This design was run with a modified .lib file in place of the original IHP SG13G2 PDK's. Gate delays, capacitances and power were changed (see the excerpt below), so these are not the results of the original IHP SG13G2. The PDK's .lef, .gds and wire RC files are unchanged.

$ cat src/rtl/link_pkg.sv
// Shared types and sizing for both ends of the serial byte link.
// Serializer and deserializer state enums use distinct prefixes so both can be imported together.
package link_pkg;

    localparam int WORD_W          = 8;
    localparam int DEFAULT_TIMEOUT = 64;

    typedef enum logic [1:0] {
        SER_IDLE    = 2'd0,
        SER_SHIFT   = 2'd1,
        SER_WAIT_RX = 2'd2
    } ser_state_e;

    typedef enum logic [1:0] {
        DES_IDLE  = 2'd0,
        DES_RECV  = 2'd1,
        DES_HOLD  = 2'd2
    } des_state_e;

endpackage

$ cat src/rtl/ser_hold_reg.sv
// One-entry holding register between the upstream producer and the shifter.
// Accepts on wr_vld_i && wr_rdy_o; wr_rdy_o is registered and low while a word is held.
module ser_hold_reg #(
    parameter int WIDTH = 8
) (
    input  logic             clock_100KHz,
    input  logic             reset,
    input  logic             wr_vld_i,
    input  logic [WIDTH-1:0] wr_dat_i,
    output logic             wr_rdy_o,
    input  logic             rd_i,
    output logic [WIDTH-1:0] rd_dat_o,
    output logic             full_o
);

    logic             full_q, full_d;
    logic             rdy_q;
    logic [WIDTH-1:0] dat_q, dat_d;
    logic             accept;

    assign accept = wr_vld_i && rdy_q;

    // A read and a write on the same edge leave the register full with the new word.
    always_comb begin
        full_d = full_q;
        dat_d  = dat_q;
        if (rd_i) begin
            full_d = 1'b0;
        end
        if (accept) begin
            full_d = 1'b1;
            dat_d  = wr_dat_i;
        end
    end

    always_ff @(posedge clock_100KHz or posedge reset) begin
        if (reset) begin
            full_q <= 1'b0;
            rdy_q  <= 1'b1;
            dat_q  <= '0;
        end else begin
            full_q <= full_d;
            rdy_q  <= ~full_d;
            dat_q  <= dat_d;
        end
    end

    assign wr_rdy_o = rdy_q;
    assign rd_dat_o = dat_q;
    assign full_o   = full_q;

endmodule

$ cat src/rtl/serializador.sv
// LSB-first parallel-to-serial transmitter; first bit on the wire two edges after acceptance.
// Upstream stalls via ready_out while a word is held; the receiver stalls us via status_in, with a sticky timeout.
module serializador
    import link_pkg::*;
#(
    parameter int WIDTH   = WORD_W,
    parameter int TIMEOUT = DEFAULT_TIMEOUT
) (
    input  logic             clock_100KHz,
    input  logic             reset,
    input  logic [WIDTH-1:0] data_in,
    input  logic             data_valid_in,
    output logic             ready_out,
    output logic             data_out,
    output logic             write_out,
    input  logic             status_in,
    output logic             busy_out,
    output logic             error_out,
    output logic [7:0]       words_sent
);

    localparam int CNT_W = $clog2(WIDTH) + 1;
    localparam int TMO_W = $clog2(TIMEOUT) + 1;
    localparam logic [CNT_W-1:0] LAST_BIT = CNT_W'(WIDTH - 1);
    localparam logic [TMO_W-1:0] TMO_LAST = TMO_W'(TIMEOUT - 1);

    ser_state_e       state_q, state_d;
    logic [WIDTH-1:0] shift_q, shift_d;
    logic [CNT_W-1:0] bit_cnt_q, bit_cnt_d;
    logic [TMO_W-1:0] tmo_q, tmo_d;
    logic             data_q, data_d;
    logic             write_q, write_d;
    logic             busy_q;
    logic             err_q, err_d;
    logic [7:0]       words_q, words_d;

    logic             load;
    logic             hold_full;
    logic [WIDTH-1:0] hold_dat;

    ser_hold_reg #(
        .WIDTH(WIDTH)
    ) u_hold (
        .clock_100KHz (clock_100KHz),
        .reset        (reset),
        .wr_vld_i     (data_valid_in),
        .wr_dat_i     (data_in),
        .wr_rdy_o     (ready_out),
        .rd_i         (load),
        .rd_dat_o     (hold_dat),
        .full_o       (hold_full)
    );

    always_comb begin
        state_d   = state_q;
        shift_d   = shift_q;
        bit_cnt_d = bit_cnt_q;
        tmo_d     = tmo_q;
        data_d    = 1'b0;
        write_d   = 1'b0;
        err_d     = err_q;
        words_d   = words_q;
        load      = 1'b0;

        case (state_q)
            SER_IDLE: begin
                // A low status_in means the receiver still holds the previous word.
                if (hold_full && status_in) begin
                    load      = 1'b1;
                    shift_d   = hold_dat;
                    bit_cnt_d = '0;
                    state_d   = SER_SHIFT;
                end
            end
            SER_SHIFT: begin
                data_d    = shift_q[0];
                write_d   = 1'b1;
                shift_d   = shift_q >> 1;
                bit_cnt_d = bit_cnt_q + CNT_W'(1);
                if (bit_cnt_q == LAST_BIT) begin
                    tmo_d   = '0;
                    state_d = SER_WAIT_RX;
                end
            end
            SER_WAIT_RX: begin
                if (!status_in) begin
                    words_d = words_q + 8'd1;
                    state_d = SER_IDLE;
                end else begin
                    tmo_d = tmo_q + TMO_W'(1);
                    if (tmo_q == TMO_LAST) begin
                        err_d   = 1'b1;
                        state_d = SER_IDLE;
                    end
                end
            end
            default: begin
                state_d = SER_IDLE;
            end
        endcase
    end

    always_ff @(posedge clock_100KHz or posedge reset) begin
        if (reset) begin
            state_q   <= SER_IDLE;
            shift_q   <= '0;
            bit_cnt_q <= '0;
            tmo_q     <= '0;
            data_q    <= 1'b0;
            write_q   <= 1'b0;
            busy_q    <= 1'b0;
            err_q     <= 1'b0;
            words_q   <= '0;
        end else begin
            state_q   <= state_d;
            shift_q   <= shift_d;
            bit_cnt_q <= bit_cnt_d;
            tmo_q     <= tmo_d;
            data_q    <= data_d;
            write_q   <= write_d;
            busy_q    <= (state_d != SER_IDLE);
            err_q     <= err_d;
            words_q   <= words_d;
        end
    end

    assign data_out   = data_q;
    assign write_out  = write_q;
    assign busy_out   = busy_q;
    assign error_out  = err_q;
    assign words_sent = words_q;

endmodule

$ cat config.mk
export PLATFORM = ihp-sg13g2
export DESIGN_NAME = serializador
export DESIGN_NICKNAME = d
export VERILOG_FILES = /design/src/rtl/link_pkg.sv /design/src/rtl/ser_hold_reg.sv /design/src/rtl/serializador.sv
export SDC_FILE = /design/constraint.sdc
export NUM_CORES = 1
export LEC_CHECK = 0
export BUFFER_PORTS_ARGS = -buffer_cell sg13g2_buf_2
export CAP_MARGIN = 20
export CORE_UTILIZATION = 45
export CTS_BUF_LIST = sg13g2_buf_4 sg13g2_buf_8 sg13g2_buf_16
export CTS_CLUSTER_DIAMETER = 120
export DETAILED_ROUTE_END_ITERATION = 8
export GPL_ROUTABILITY_DRIVEN = 0
export GPL_TIMING_DRIVEN = 0
export LIB_FILES = /design/modified/sg13g2_stdcell_typ_1p20V_25C.lib
export PLACE_DENSITY = 0.79
export SKIP_LAST_GASP = 1
export SYNTH_ARGS = -nofsm -noshare
export SYNTH_HDL_FRONTEND = slang
export SYNTH_SLANG_ARGS = --single-unit
$ cat constraint.sdc
create_clock -name clock_100KHz -period 0.8 [get_ports clock_100KHz]
set_input_delay 0.12 -clock clock_100KHz [delete_from_list [all_inputs] [get_ports clock_100KHz]]
set_output_delay 0.12 -clock clock_100KHz [all_outputs]
set_load 0.1 [all_outputs]
$ cat ihp-sg13g2_excerpts/config.mk
# Some lines of ihp-sg13g2/config.mk
# The design's config.mk overrides what is set with ?=.
export DONT_USE_CELLS += \
sg13g2_lgcp_1 \
sg13g2_sighold \
sg13g2_slgcp_1 \
sg13g2_dfrbp_2
export MIN_ROUTING_LAYER    ?= Metal2
export MAX_ROUTING_LAYER    ?= Metal5
$ cat ihp-sg13g2_excerpts/tech.lef
# Some lines of ihp-sg13g2/lef/sg13g2_tech.lef
LAYER Metal2
  TYPE ROUTING ;
  DIRECTION VERTICAL ;
  PITCH 0.48 ;
  WIDTH 0.20 ;
END Metal2
LAYER Metal3
  TYPE ROUTING ;
  DIRECTION HORIZONTAL ;
  PITCH 0.42 ;
  WIDTH 0.20 ;
END Metal3
LAYER Metal4
  TYPE ROUTING ;
  DIRECTION VERTICAL ;
  PITCH 0.48 ;
  WIDTH 0.20 ;
END Metal4
LAYER Metal5
  TYPE ROUTING ;
  DIRECTION HORIZONTAL ;
  PITCH 0.42 ;
  WIDTH 0.20 ;
END Metal5
# Some lines of ihp-sg13g2/lef/sg13g2_stdcell.lef
SITE CoreSite
  CLASS CORE ;
  SIZE 0.48 BY 3.78 ;
END CoreSite
$ cat ihp-sg13g2_excerpts/setRC.tcl
# Some lines of ihp-sg13g2/setRC.tcl
# Resistance in kohm and capacitance in pF, per um of wire. Final timing uses extracted values instead.
set_layer_rc -layer Metal2 -resistance 2.53519E-03 -capacitance 1.69121E-04
set_layer_rc -layer Metal3 -resistance 1.54329E-03 -capacitance 1.82832E-04
set_layer_rc -layer Metal4 -resistance 6.31424E-04 -capacitance 1.66454E-04
set_layer_rc -layer Metal5 -resistance 6.84051E-04 -capacitance 8.57431E-05
set_wire_rc -signal -resistance 2.07259E-03 -capacitance 1.73072E-04
set_wire_rc -clock -resistance 2.48603E-03 -capacitance 1.44812E-04
$ cat ihp-sg13g2_excerpts/modified/cells.lib
/* Modified .lib (not the original IHP SG13G2 values) */
/* Excerpt of the modified library that the flow read. It holds, for a selection of cell families,
   the type with the most instances after synthesis. It also covers part of the worst setup path
   after synthesis. Delay tables are given for some arcs of that path, cut to the rows and columns
   near its slews and loads. Of an arc's conditions, only those that set its delay on the path are
   kept. Further tables are examples, with their first few index points only. Everything else is
   left out. */
/* /design/modified/sg13g2_stdcell_typ_1p20V_25C.lib (modified) */
library (sg13g2_stdcell_typ_1p20V_25C) {
  delay_model : table_lookup;
  capacitive_load_unit (1,pf);
  leakage_power_unit : "1pW";
  time_unit : "1ns";
  voltage_unit : "1V";
  input_threshold_pct_fall : 50;
  input_threshold_pct_rise : 50;
  nom_voltage : 1.2;
  output_threshold_pct_fall : 50;
  output_threshold_pct_rise : 50;
  slew_lower_threshold_pct_fall : 20;
  slew_lower_threshold_pct_rise : 20;
  slew_upper_threshold_pct_fall : 80;
  slew_upper_threshold_pct_rise : 80;
  power_lut_template (POWER_7x7ds1) {
    variable_1 : input_transition_time;
    variable_2 : total_output_net_capacitance;
  }
  lu_table_template (TIMING_DELAY_7x7ds1) {
    variable_1 : input_net_transition;
    variable_2 : total_output_net_capacitance;
  }
  power_lut_template (passive_POWER_7x1ds1) {
    variable_1 : input_transition_time;
  }
  cell (sg13g2_a21oi_1) {
    area : 9.072;
    cell_leakage_power : 50.3699;
    pin (Y) {
      direction : "output";
      function : "!((A1*A2)+B1)";
      max_capacitance : 0.3;
      timing () {
        related_pin : "A1";
        timing_sense : negative_unate;
        timing_type : combinational;
        cell_rise (TIMING_DELAY_7x7ds1) {
          index_1 ("0.0186, 0.0966");
          index_2 ("0.001, 0.0234, 0.039");
          values ( \
            "0.0243933, 0.0929256, 0.139743", \
            "0.0377769, 0.109804, 0.156842" \
          );
        }
      }
      internal_power () {
        related_pin : "B1";
        rise_power (POWER_7x7ds1) {
          index_1 ("0.0186, 0.0966, 0.174");
          index_2 ("0.001, 0.0234");
          values ( \
            "0.00207249, 0.002486", \
            "0.00201756, 0.00225601", \
            "0.00215988, 0.00218527" \
          );
        }
      }
    }
    pin (A1) {
      direction : "input";
      capacitance : 0.00256183;
    }
    pin (A2) {
      direction : "input";
      capacitance : 0.00259207;
    }
    pin (B1) {
      direction : "input";
      capacitance : 0.00244655;
    }
  }
  cell (sg13g2_and2_1) {
    area : 9.072;
    cell_leakage_power : 89.4465;
    pin (X) {
      direction : "output";
      function : "(A*B)";
      max_capacitance : 0.3;
      timing () {
        related_pin : "A";
        timing_sense : positive_unate;
        timing_type : combinational;
        cell_rise (TIMING_DELAY_7x7ds1) {
          index_1 ("0.0186, 0.0966");
          index_2 ("0.001, 0.0234, 0.039");
          values ( \
            "0.0417674, 0.0851017, 0.112635", \
            "0.0620469, 0.105994, 0.133479" \
          );
        }
      }
    }
    pin (A) {
      direction : "input";
      capacitance : 0.00223745;
    }
    pin (B) {
      direction : "input";
      capacitance : 0.00223179;
    }
  }
  cell (sg13g2_buf_8) {
    area : 23.5872;
    cell_leakage_power : 547.225;
    pin (X) {
      direction : "output";
      function : "A";
      max_capacitance : 2.4;
      timing () {
        related_pin : "A";
        timing_sense : positive_unate;
        timing_type : combinational;
        cell_rise (TIMING_DELAY_7x7ds1) {
          index_1 ("0.0186, 0.0966");
          index_2 ("0.001, 0.1872");
          values ( \
            "0.0324048, 0.0746524", \
            "0.0543335, 0.0972631" \
          );
        }
      }
    }
    pin (A) {
      direction : "input";
      capacitance : 0.00719526;
    }
  }
  cell (sg13g2_dfrbpq_1) {
    area : 48.9888;
    cell_leakage_power : 224.627;
    pin (Q) {
      direction : "output";
      function : "IQ";
      max_capacitance : 0.3;
      timing () {
        related_pin : "CLK";
        timing_sense : non_unate;
        timing_type : rising_edge;
        cell_rise (TIMING_DELAY_7x7ds1) {
          index_1 ("0.0186, 0.0966");
          index_2 ("0.108, 0.18");
          values ( \
            "0.296585, 0.42605", \
            "0.321274, 0.450821" \
          );
        }
      }
    }
    pin (CLK) {
      direction : "input";
      capacitance : 0.00224344;
      internal_power () {
        rise_power (passive_POWER_7x1ds1) {
          index_1 ("0.0186, 0.0966, 0.174");
          values ( \
            "0.00905838, 0.00874161, 0.00876326" \
          );
        }
      }
    }
    pin (D) {
      direction : "input";
      capacitance : 0.00114989;
    }
    pin (RESET_B) {
      direction : "input";
      capacitance : 0.00412019;
    }
    ff (IQ,IQN) {
      clear : "RESET_B'";
      clocked_on : "CLK";
      next_state : "D";
    }
  }
  cell (sg13g2_inv_1) {
    area : 5.4432;
    cell_leakage_power : 34.6518;
    pin (Y) {
      direction : "output";
      function : "!(A)";
      max_capacitance : 0.3;
      timing () {
        related_pin : "A";
        timing_sense : negative_unate;
        timing_type : combinational;
        cell_rise (TIMING_DELAY_7x7ds1) {
          index_1 ("0.0186, 0.0966, 0.174");
          index_2 ("0.001, 0.0234");
          values ( \
            "0.0123388, 0.0509381", \
            "0.0239, 0.0764274", \
            "0.0296756, 0.096618" \
          );
        }
      }
    }
    pin (A) {
      direction : "input";
      capacitance : 0.00332624;
    }
  }
  cell (sg13g2_mux2_1) {
    area : 18.144;
    cell_leakage_power : 133.023;
    pin (X) {
      direction : "output";
      function : "(!S*A0)+(S*A1)";
      max_capacitance : 0.3;
      timing () {
        related_pin : "A0";
        timing_sense : positive_unate;
        timing_type : combinational;
        cell_rise (TIMING_DELAY_7x7ds1) {
          index_1 ("0.0186, 0.0966");
          index_2 ("0.001, 0.0234");
          values ( \
            "0.0521009, 0.0986729", \
            "0.0755211, 0.122313" \
          );
        }
      }
      internal_power () {
        related_pin : "S";
        rise_power (POWER_7x7ds1) {
          index_1 ("0.0186, 0.0966");
          index_2 ("0.001, 0.0234");
          values ( \
            "0.0105291, 0.0109705", \
            "0.0104231, 0.0108422" \
          );
        }
      }
    }
    pin (A0) {
      direction : "input";
      capacitance : 0.00236347;
    }
    pin (A1) {
      direction : "input";
      capacitance : 0.00245192;
    }
    pin (S) {
      direction : "input";
      capacitance : 0.00429276;
    }
  }
  cell (sg13g2_nand2_1) {
    area : 7.2576;
    cell_leakage_power : 51.9972;
    pin (Y) {
      direction : "output";
      function : "!(A*B)";
      max_capacitance : 0.3;
    }
    pin (A) {
      direction : "input";
      capacitance : 0.00305909;
    }
    pin (B) {
      direction : "input";
      capacitance : 0.00315681;
    }
  }
  cell (sg13g2_nand3_1) {
    area : 9.072;
    pin (Y) {
      direction : "output";
      function : "!(A*B*C)";
      max_capacitance : 0.3;
      timing () {
        related_pin : "C";
        timing_sense : negative_unate;
        timing_type : combinational;
        cell_fall (TIMING_DELAY_7x7ds1) {
          index_1 ("0.0966, 0.174");
          index_2 ("0.001, 0.0234");
          values ( \
            "0.0646565, 0.174535", \
            "0.0779134, 0.195143" \
          );
        }
      }
    }
    pin (A) {
      direction : "input";
      capacitance : 0.00305256;
    }
    pin (B) {
      direction : "input";
      capacitance : 0.00319006;
    }
    pin (C) {
      direction : "input";
      capacitance : 0.00315792;
    }
  }
  cell (sg13g2_nand4_1) {
    area : 10.8864;
    pin (Y) {
      direction : "output";
      function : "!(A*B*C*D)";
      max_capacitance : 0.3;
      timing () {
        related_pin : "B";
        timing_sense : negative_unate;
        timing_type : combinational;
        cell_fall (TIMING_DELAY_7x7ds1) {
          index_1 ("0.0966, 0.174, 0.3294, 0.6408");
          index_2 ("0.001, 0.0234");
          values ( \
            "0.0757415, 0.219356", \
            "0.0901181, 0.243044", \
            "0.110891, 0.286126", \
            "0.140128, 0.357623" \
          );
        }
      }
    }
    pin (A) {
      direction : "input";
      capacitance : 0.00304329;
    }
    pin (B) {
      direction : "input";
      capacitance : 0.00319096;
    }
    pin (C) {
      direction : "input";
      capacitance : 0.00321081;
    }
    pin (D) {
      direction : "input";
      capacitance : 0.0031793;
    }
  }
  cell (sg13g2_nor2_1) {
    area : 7.2576;
    cell_leakage_power : 61.3634;
    pin (Y) {
      direction : "output";
      function : "!(A+B)";
      max_capacitance : 0.3;
    }
    pin (A) {
      direction : "input";
      capacitance : 0.00261498;
    }
    pin (B) {
      direction : "input";
      capacitance : 0.00251039;
    }
  }
  cell (sg13g2_nor4_2) {
    area : 21.7728;
    pin (Y) {
      direction : "output";
      function : "!(A+B+C+D)";
      max_capacitance : 0.6;
      timing () {
        related_pin : "D";
        timing_sense : negative_unate;
        timing_type : combinational;
        cell_rise (TIMING_DELAY_7x7ds1) {
          index_1 ("0.0966, 0.174");
          index_2 ("0.001, 0.0468");
          values ( \
            "0.0597107, 0.252216", \
            "0.0720429, 0.271057" \
          );
        }
      }
    }
    pin (A) {
      direction : "input";
      capacitance : 0.00495264;
    }
    pin (B) {
      direction : "input";
      capacitance : 0.00491676;
    }
    pin (C) {
      direction : "input";
      capacitance : 0.00487797;
    }
    pin (D) {
      direction : "input";
      capacitance : 0.00475921;
    }
  }
  cell (sg13g2_o21ai_1) {
    area : 9.072;
    cell_leakage_power : 62.0536;
    pin (Y) {
      direction : "output";
      function : "!((A1+A2)*B1)";
      max_capacitance : 0.3;
      timing () {
        related_pin : "A1";
        timing_sense : negative_unate;
        timing_type : combinational;
        cell_rise (TIMING_DELAY_7x7ds1) {
          index_1 ("0.0186, 0.0966");
          index_2 ("0.001, 0.0234, 0.039");
          values ( \
            "0.0614942, 0.205737, 0.304505", \
            "0.0877204, 0.235549, 0.334578" \
          );
        }
      }
    }
    pin (A1) {
      direction : "input";
      capacitance : 0.00337155;
    }
    pin (A2) {
      direction : "input";
      capacitance : 0.0033406;
    }
    pin (B1) {
      direction : "input";
      capacitance : 0.00320963;
    }
  }
  cell (sg13g2_or2_1) {
    area : 9.072;
    cell_leakage_power : 48.2559;
    pin (X) {
      direction : "output";
      function : "(A+B)";
      max_capacitance : 0.3;
      timing () {
        related_pin : "A";
        timing_sense : positive_unate;
        timing_type : combinational;
        cell_rise (TIMING_DELAY_7x7ds1) {
          index_1 ("0.0186, 0.0966");
          index_2 ("0.001, 0.0234, 0.039");
          values ( \
            "0.0518574, 0.112554, 0.152512", \
            "0.086048, 0.147226, 0.187233" \
          );
        }
      }
    }
    pin (A) {
      direction : "input";
      capacitance : 0.00232062;
    }
    pin (B) {
      direction : "input";
      capacitance : 0.00215929;
    }
  }
  cell (sg13g2_xnor2_1) {
    area : 14.5152;
    cell_leakage_power : 93.4882;
    pin (Y) {
      direction : "output";
      function : "!(A^B)";
      max_capacitance : 0.3;
      timing () {
        related_pin : "B";
        timing_sense : positive_unate;
        timing_type : combinational;
        when : "A";
        cell_fall (TIMING_DELAY_7x7ds1) {
          index_1 ("0.0186, 0.0966");
          index_2 ("0.001, 0.0234");
          values ( \
            "0.03597, 0.081595", \
            "0.051979, 0.0988105" \
          );
        }
      }
    }
    pin (A) {
      direction : "input";
      capacitance : 0.00455365;
    }
    pin (B) {
      direction : "input";
      capacitance : 0.00412153;
    }
  }
}
# results with the modified .lib
; ---- After elaboration in Yosys (flattened, before gate mapping)
; Index checks and enable logic that the tools add are counted.
[totals]
regBits = 43
input_bits = 12
[op_classes]
add_sub_neg = 3
eq_ne = 7
n_mux = 18
n_bitwise = 2
reduce_logical = 10
[ops]
columns = operator, n
row1 = 8-bit one-hot mux with 2 select lines, 1
row2 = 7-bit two-way mux, 2
row3 = 7-bit one-hot mux with 2 select lines, 1
row4 = 8-bit by 1-bit adder with 8-bit output (second input constant), 1
row5 = 2-bit two-way mux, 4
row6 = 8-bit two-way mux, 1
row7 = 4-bit one-hot mux with 2 select lines, 1
row8 = 7-bit by 1-bit adder with 7-bit output (second input constant), 1
row9 = 7-bit by 6-bit == test with 1-bit output (second input constant), 1
row10 = 1-bit two-way mux, 6
row11 = 2-bit != test (second input constant), 3
row12 = 2-bit one-hot mux with 3 select lines, 1
row13 = 3-bit AND reduction, 2
row14 = 2-bit nonzero test, 3
row15 = 4-bit by 1-bit adder with 4-bit output (second input constant), 1
row16 = 4-bit by 3-bit == test with 1-bit output (second input constant), 1
row17 = 4-bit two-way mux, 1
row18 = 2-bit AND reduction, 2
row19 = 2-bit by 1-bit == test with 1-bit output (second input constant), 1
row20 = 2-bit == test (second input constant), 1
row21 = 1-bit logical AND, 2
row22 = 2-bit logical NOT, 1
row23 = 1-bit inverter, 2

; ---- Longest topological paths before layout
[depth]
depth_word = 6
depth_mapped = 8

; ---- Cells and area by module
; A second synthesis with hierarchy kept.
[unflattened]
cells_unflattened = 160
area_unflattened_um2 = 3436.4
[by_module_without_submodules]
columns = module, n_inst, cells_each, area_per_inst_um2
row1 = serializador, 1, 135, 2743.3
row2 = ser_hold_reg, 1, 25, 693.1

; ---- Least setup slack after synthesis
; No wires, ideal clock.
[synth_path]
kind = register to register
startpoint = reg words_q[2], in the netlist words_sent[2]
endpoint = reg words_q[7], in the netlist words_sent[7]
t_arrival_ns = 0.670
required_time_ns = 0.722
setup_slack_ns = 0.052
stages_incl_launch_ff = 5
n_path_buf = 0
synth_period_minus_slack_ns = 0.748
path_cell_list = dfrbpq_1 nand4_1 nor4_2 nand3_1 xnor2_1
[synth_via]
elab_chain_cells = 1
[synth_lines]
columns = item, line
row1 = from (decl), serializador.sv:35  ; logic [7:0] words_q, words_d;
row2 = from (signal assigned), serializador.sv:123  ; words_q <= words_d;
row3 = 8-bit by 1-bit adder with 8-bit output, serializador.sv:87  ; words_d = words_q + 8'd1;
; No other way between the ends.
; A chain may end at the register's enable or synchronous reset.

; ---- Final worst setup path
[layout_path]
startpoint = reg state_q[1]
endpoint = reg shift_q[3]
[layout_via]
elab_chain_cells = 3
[layout_lines]
columns = item, line
row1 = from (decl), serializador.sv:27  ; ser_state_e state_q, state_d;
row2 = from (signal assigned), serializador.sv:115  ; state_q <= state_d;
row3 = 2-bit by 1-bit == test with 1-bit output / 2-bit logical NOT (equally long branches), serializador.sv:65  ; case (state_q)
row4 = 2-bit nonzero test (no source line) / 2-bit != test (equally long branches), -
row5 = 2-bit AND reduction (no source line), -
row6 = to (signal assigned), serializador.sv:116  ; shift_q <= shift_d;
row7 = to (decl), serializador.sv:28  ; logic [WIDTH-1:0] shift_q, shift_d;
; Several ways; a longest one is shown, not always the timed one.

; ---- Cells and area after synthesis, for the excerpt's cell types
[synth_cell_usage]
columns = cell_type, n, total_area_um2
row1 = dfrbpq_1, 43, 2106.5
row2 = a21oi_1, 20, 181.4
row3 = nor2_1, 11, 79.8
row4 = mux2_1, 10, 181.4
row5 = nand2_1, 10, 72.6
row6 = o21ai_1, 9, 81.6
row7 = inv_1, 9, 49.0
row8 = xnor2_1, 7, 101.6
row9 = and2_1, 7, 63.5
row10 = nand3_1, 6, 54.4
row11 = buf_8, 3, 70.8
row12 = nand4_1, 3, 32.7
row13 = or2_1, 2, 18.1
row14 = nor4_2, 1, 21.8
row15 = other types (18), 35, 413.6
row16 = total, 176, 3529.0

; ---- Slew, load and delay along the worst setup path after synthesis
; No wires, ideal clock.
[synth_launch]
kind = register to register
launch_clk_at_ns = 0.0000
[synth_path_arcs]
columns = cell_type, arc, edges, input_slew_ns, load_cap_pF, arc_delay_ns
row1 = dfrbpq_1, CLK to Q, rise to rise, 0.0000, 0.1142, 0.3018
row2 = nand4_1, B to Y, rise to fall, 0.3037, 0.0046, 0.1350
row3 = nor4_2, D to Y, fall to rise, 0.1009, 0.0108, 0.1016
row4 = nand3_1, C to Y, rise to fall, 0.1090, 0.0041, 0.0822
row5 = xnor2_1, B to Y, fall to fall, 0.0802, 0.0012, 0.0490
[synth_path_end]
t_arrival_ns = 0.6696
required_time_ns = 0.7216
setup_slack_ns = 0.0520

# results with the modified .lib
==> impl_metrics.yaml <==
status:
  status: "complete, no violations"
routing:
  firstDrtPassIters: 4
  routed_via_density: 5.89
  wl_metal4_microns: 37
  drt-initial-drc-count: 53
  wl_metal3_mm: 2.33
  drt-wirelength-per-cell_microns: 22.5
  top_layer: "Metal4"
  routed_wl_mm: 5.11
  drc: 0
  wl_metal2_mm: 2.75
  vias: 1337
  final_antenna_net_count: 0
synth:
  ys_types: 32
  synth.avg_cell_area_sq_um: 20.1
  ys_ff_latch: 43
  yosys_warnings: 1
  syn-cell-area_sq_mm: 0.00353
  synth_ff_type: "dfrbpq_1"
  syn-num-nets: 188
  yosysSeqAreaShare_pct: 59.7
  synth_cells: 176
setup_path:
  cp_top_family: "buffers and inverters"
  crit_slowest_cell: "dfrbpq_1"
  arrival_ns: 0.77
  crit_buf_inv: 6
  cp_slowest_stage_delay_ns: 0.11
  cp.required_ns: 0.85
  end_kind: "flip-flop"
  worstPathCellList: "buf_8 -> nand2b_1 -> buf_4 -> buf_1 -> inv_1 -> buf_8 -> buf_1 -> and2_1 -> a21oi_1 -> a21oi_1"
  path_max_fanout: 8
  worstSetupPathType: "flip-flop to flip-flop"
  start_kind: "flip-flop"
global_routing:
  grt_pass1_wl_mm: 8.50
  antenna_found_initial: 0
  grt_start_max_net_pins: 9
  grt_util_all_layers_pct: 5.07
  overflow: 0
  grt_pass1_vias: 1436
clock_network:
  clk_path_buf_depth: 2
  cts_resized: 0
  h-tree-depth: 3
  ctsHoldBuffers: 0
  cts_buffers: 9
  clock-sinks: 43
  cts_tree: "built"
  clock-root-buffer: "buf_4"
  clk_latency_ns: 0.12
  clkTransAtPathRegs_ns: 0.02
  cts_setup_buffers: 0
floorplanning:
  nWellTaps: 0
  die_w_microns: 124
  floorplan.initialDensity_pct: 46.2
  num_io_pins: 25
  dieArea_sq_mm: 0.0153
  coreArea_sq_mm: 0.00764
  num_rows: 23
  die_y_microns: 124
cells_and_area:
  drive_gt1_share_pct: 20.7
  antennaDiodeCount: 0
  nets: 236
  area_growth_pct: 14.6
  num-fill-cells: 424
sta:
  finalSetupViolations: 0
  drv_slew: 0
  hold_ws_ns: 0.105
  maxSlewHeadroom_pct: 93.1
  fmax_mhz: 1380
  clock-skew-final_ns: 0.00156
  fin_crit_ns: 0.727
  fanout_violations: 0
  rsz0062_at_grt: "no"
  hold_violations: 0
  tightest_slew_ns: 0.174
  tns_ns: 0
  finalCritPeriodShare_pct: 90.8
place:
  port_buffers: 23
  dp_hpwl_mm: 3.94
worst_hold_path:
  hold_path.class: "primary input to flip-flop"
job:
  maxCapViolations: 0
power_and_ir_drop:
  power.density_mw_per_mm2: 1620
  leakage_uw: 0.151
  ir_drop_mv: 11.6
[cell usage in the layout, fill, tap and decap left out, types with 6 or more instances in the layout]
| cell type | instances |
|---|---|
| xnor2_1 | 7 |
| o21ai_1 | 9 |
| nand2_1 | 10 |
| inv_1 | 9 |
| mux2_1 | 10 |
| buf_4 | 15 |
| nand3_1 | 6 |
| a21oi_1 | 20 |
| nor2_1 | 11 |
| and2_1 | 7 |
| dfrbpq_1 | 42 |
| buf_1 | 15 |
| a21o_1 | 7 |
| buf_2 | 23 |
[sequential cells by signal, summed over array words and instances, names as in the netlist]
signal / flops
data_out: 1
u_hold.rd_dat_o: 8
bit_cnt_q: 4
busy_out: 1
u_hold.full_o: 1
words_sent: 8
u_hold.wr_rdy_o: 1
error_out: 1
state_q: 2
tmo_q: 7
shift_q: 8
write_out: 1
[metal layers]
metal / track usage (%) / vias up
Metal5: 0 / -
Metal1: - / 744
Metal4: 0 / 0
Metal3: 7.67 / 10
Metal2: 13.3 / 583
[cells in the mapped netlist (all sizes together) (3+ instances only)]
cell     n  area (sq um)
nand2b   5          50.8
nand3b   3          38.1
nand4    3          32.7
and2     7          63.5
a21o     7          88.9
nand3    6          54.4
inv      9          49.0
a21oi   20           181
nor3     3          34.5
nand2   11          83.5
nor2    12          90.7
buf      5          92.5
nor4     3          43.5
dfrbpq  43          2110
nor2b    3          27.2
o21ai    9          81.6
mux2    10           181
xnor2    7           102
[layout make-up]
type	count	area (sq um)	area share (%)
buffer	5	92.5	2.29
clock buffer	14	203	5.02
inverter	9	49.0	1.21
multi-input combinational	119	1280	31.7
sequential	43	2110	52.1
timing repair buffer	37	310	7.67
[power by group]
part	switching [uW]	internal [uW]	total [uW]
Clock	423	542	965
Combinational	1120	737	1860
Sequential	376	3360	3730
[path summary, 6_finish.rpt]
path | start | end | slack, ns | cells after the start
worst min register to register | words_sent[7]$_DFFE_PP0P_ | words_sent[7]$_DFFE_PP0P_ | 0.16 | 1
worst max-delay path | state_q[1]$_DFF_PP0_ | shift_q[3]$_DFFE_PP0P_ | 0.07 | 10
min in group asynchronous | reset | u_hold.wr_rdy_o$_DFF_PP1_ | 0.19 | 3
max in group asynchronous | reset | shift_q[5]$_DFFE_PP0P_ | 0.47 | 4
worst max register to register | state_q[1]$_DFF_PP0_ | shift_q[3]$_DFFE_PP0P_ | 0.07 | 10
worst min-delay path | status_in | words_sent[5]$_DFFE_PP0P_ | 0.10 | 3
[worst min-delay path: cells and delay by family]
| family | cells | cell delay [ns] |
|---|---|---|
| xor gates and xnor gates | 1 | 0.02 |
| buffers and inverters | 1 | 0.03 |
| and+or+nand+nor | 1 | 0.03 |
[cell families (layout without fill, tap and decap cells)]
group / after synthesis / in the layout / share of synthesized area, %
flip-flops: 43 / 43 / 59.7
AND/OR/NAND/NOR: 63 / 63 / 17.2
buffers and inverters: 14 / 65 / 4.01
multiplexers: 10 / 10 / 5.14
XOR/XNOR: 9 / 9 / 3.70
AO/OA/AOI/OAI: 37 / 37 / 10.3
[metrics by stage]
step                      power (uW)  utilization (%)  worst slack [ns]  cell area [sq um]  instances
after floorplan                 5140                -            0.0520               3530        176
after detailed placement        5610             50.3            0.0704               3840        213
after global placement          5470             48.9            0.0220               3740        199
final                           6560             53.0            0.0734               4040        227
after global routing            6920             53.0           0.00225               4040        227
after CTS                       6590             52.9            0.0631               4040        227
Power figures use the tool's default switching activity.
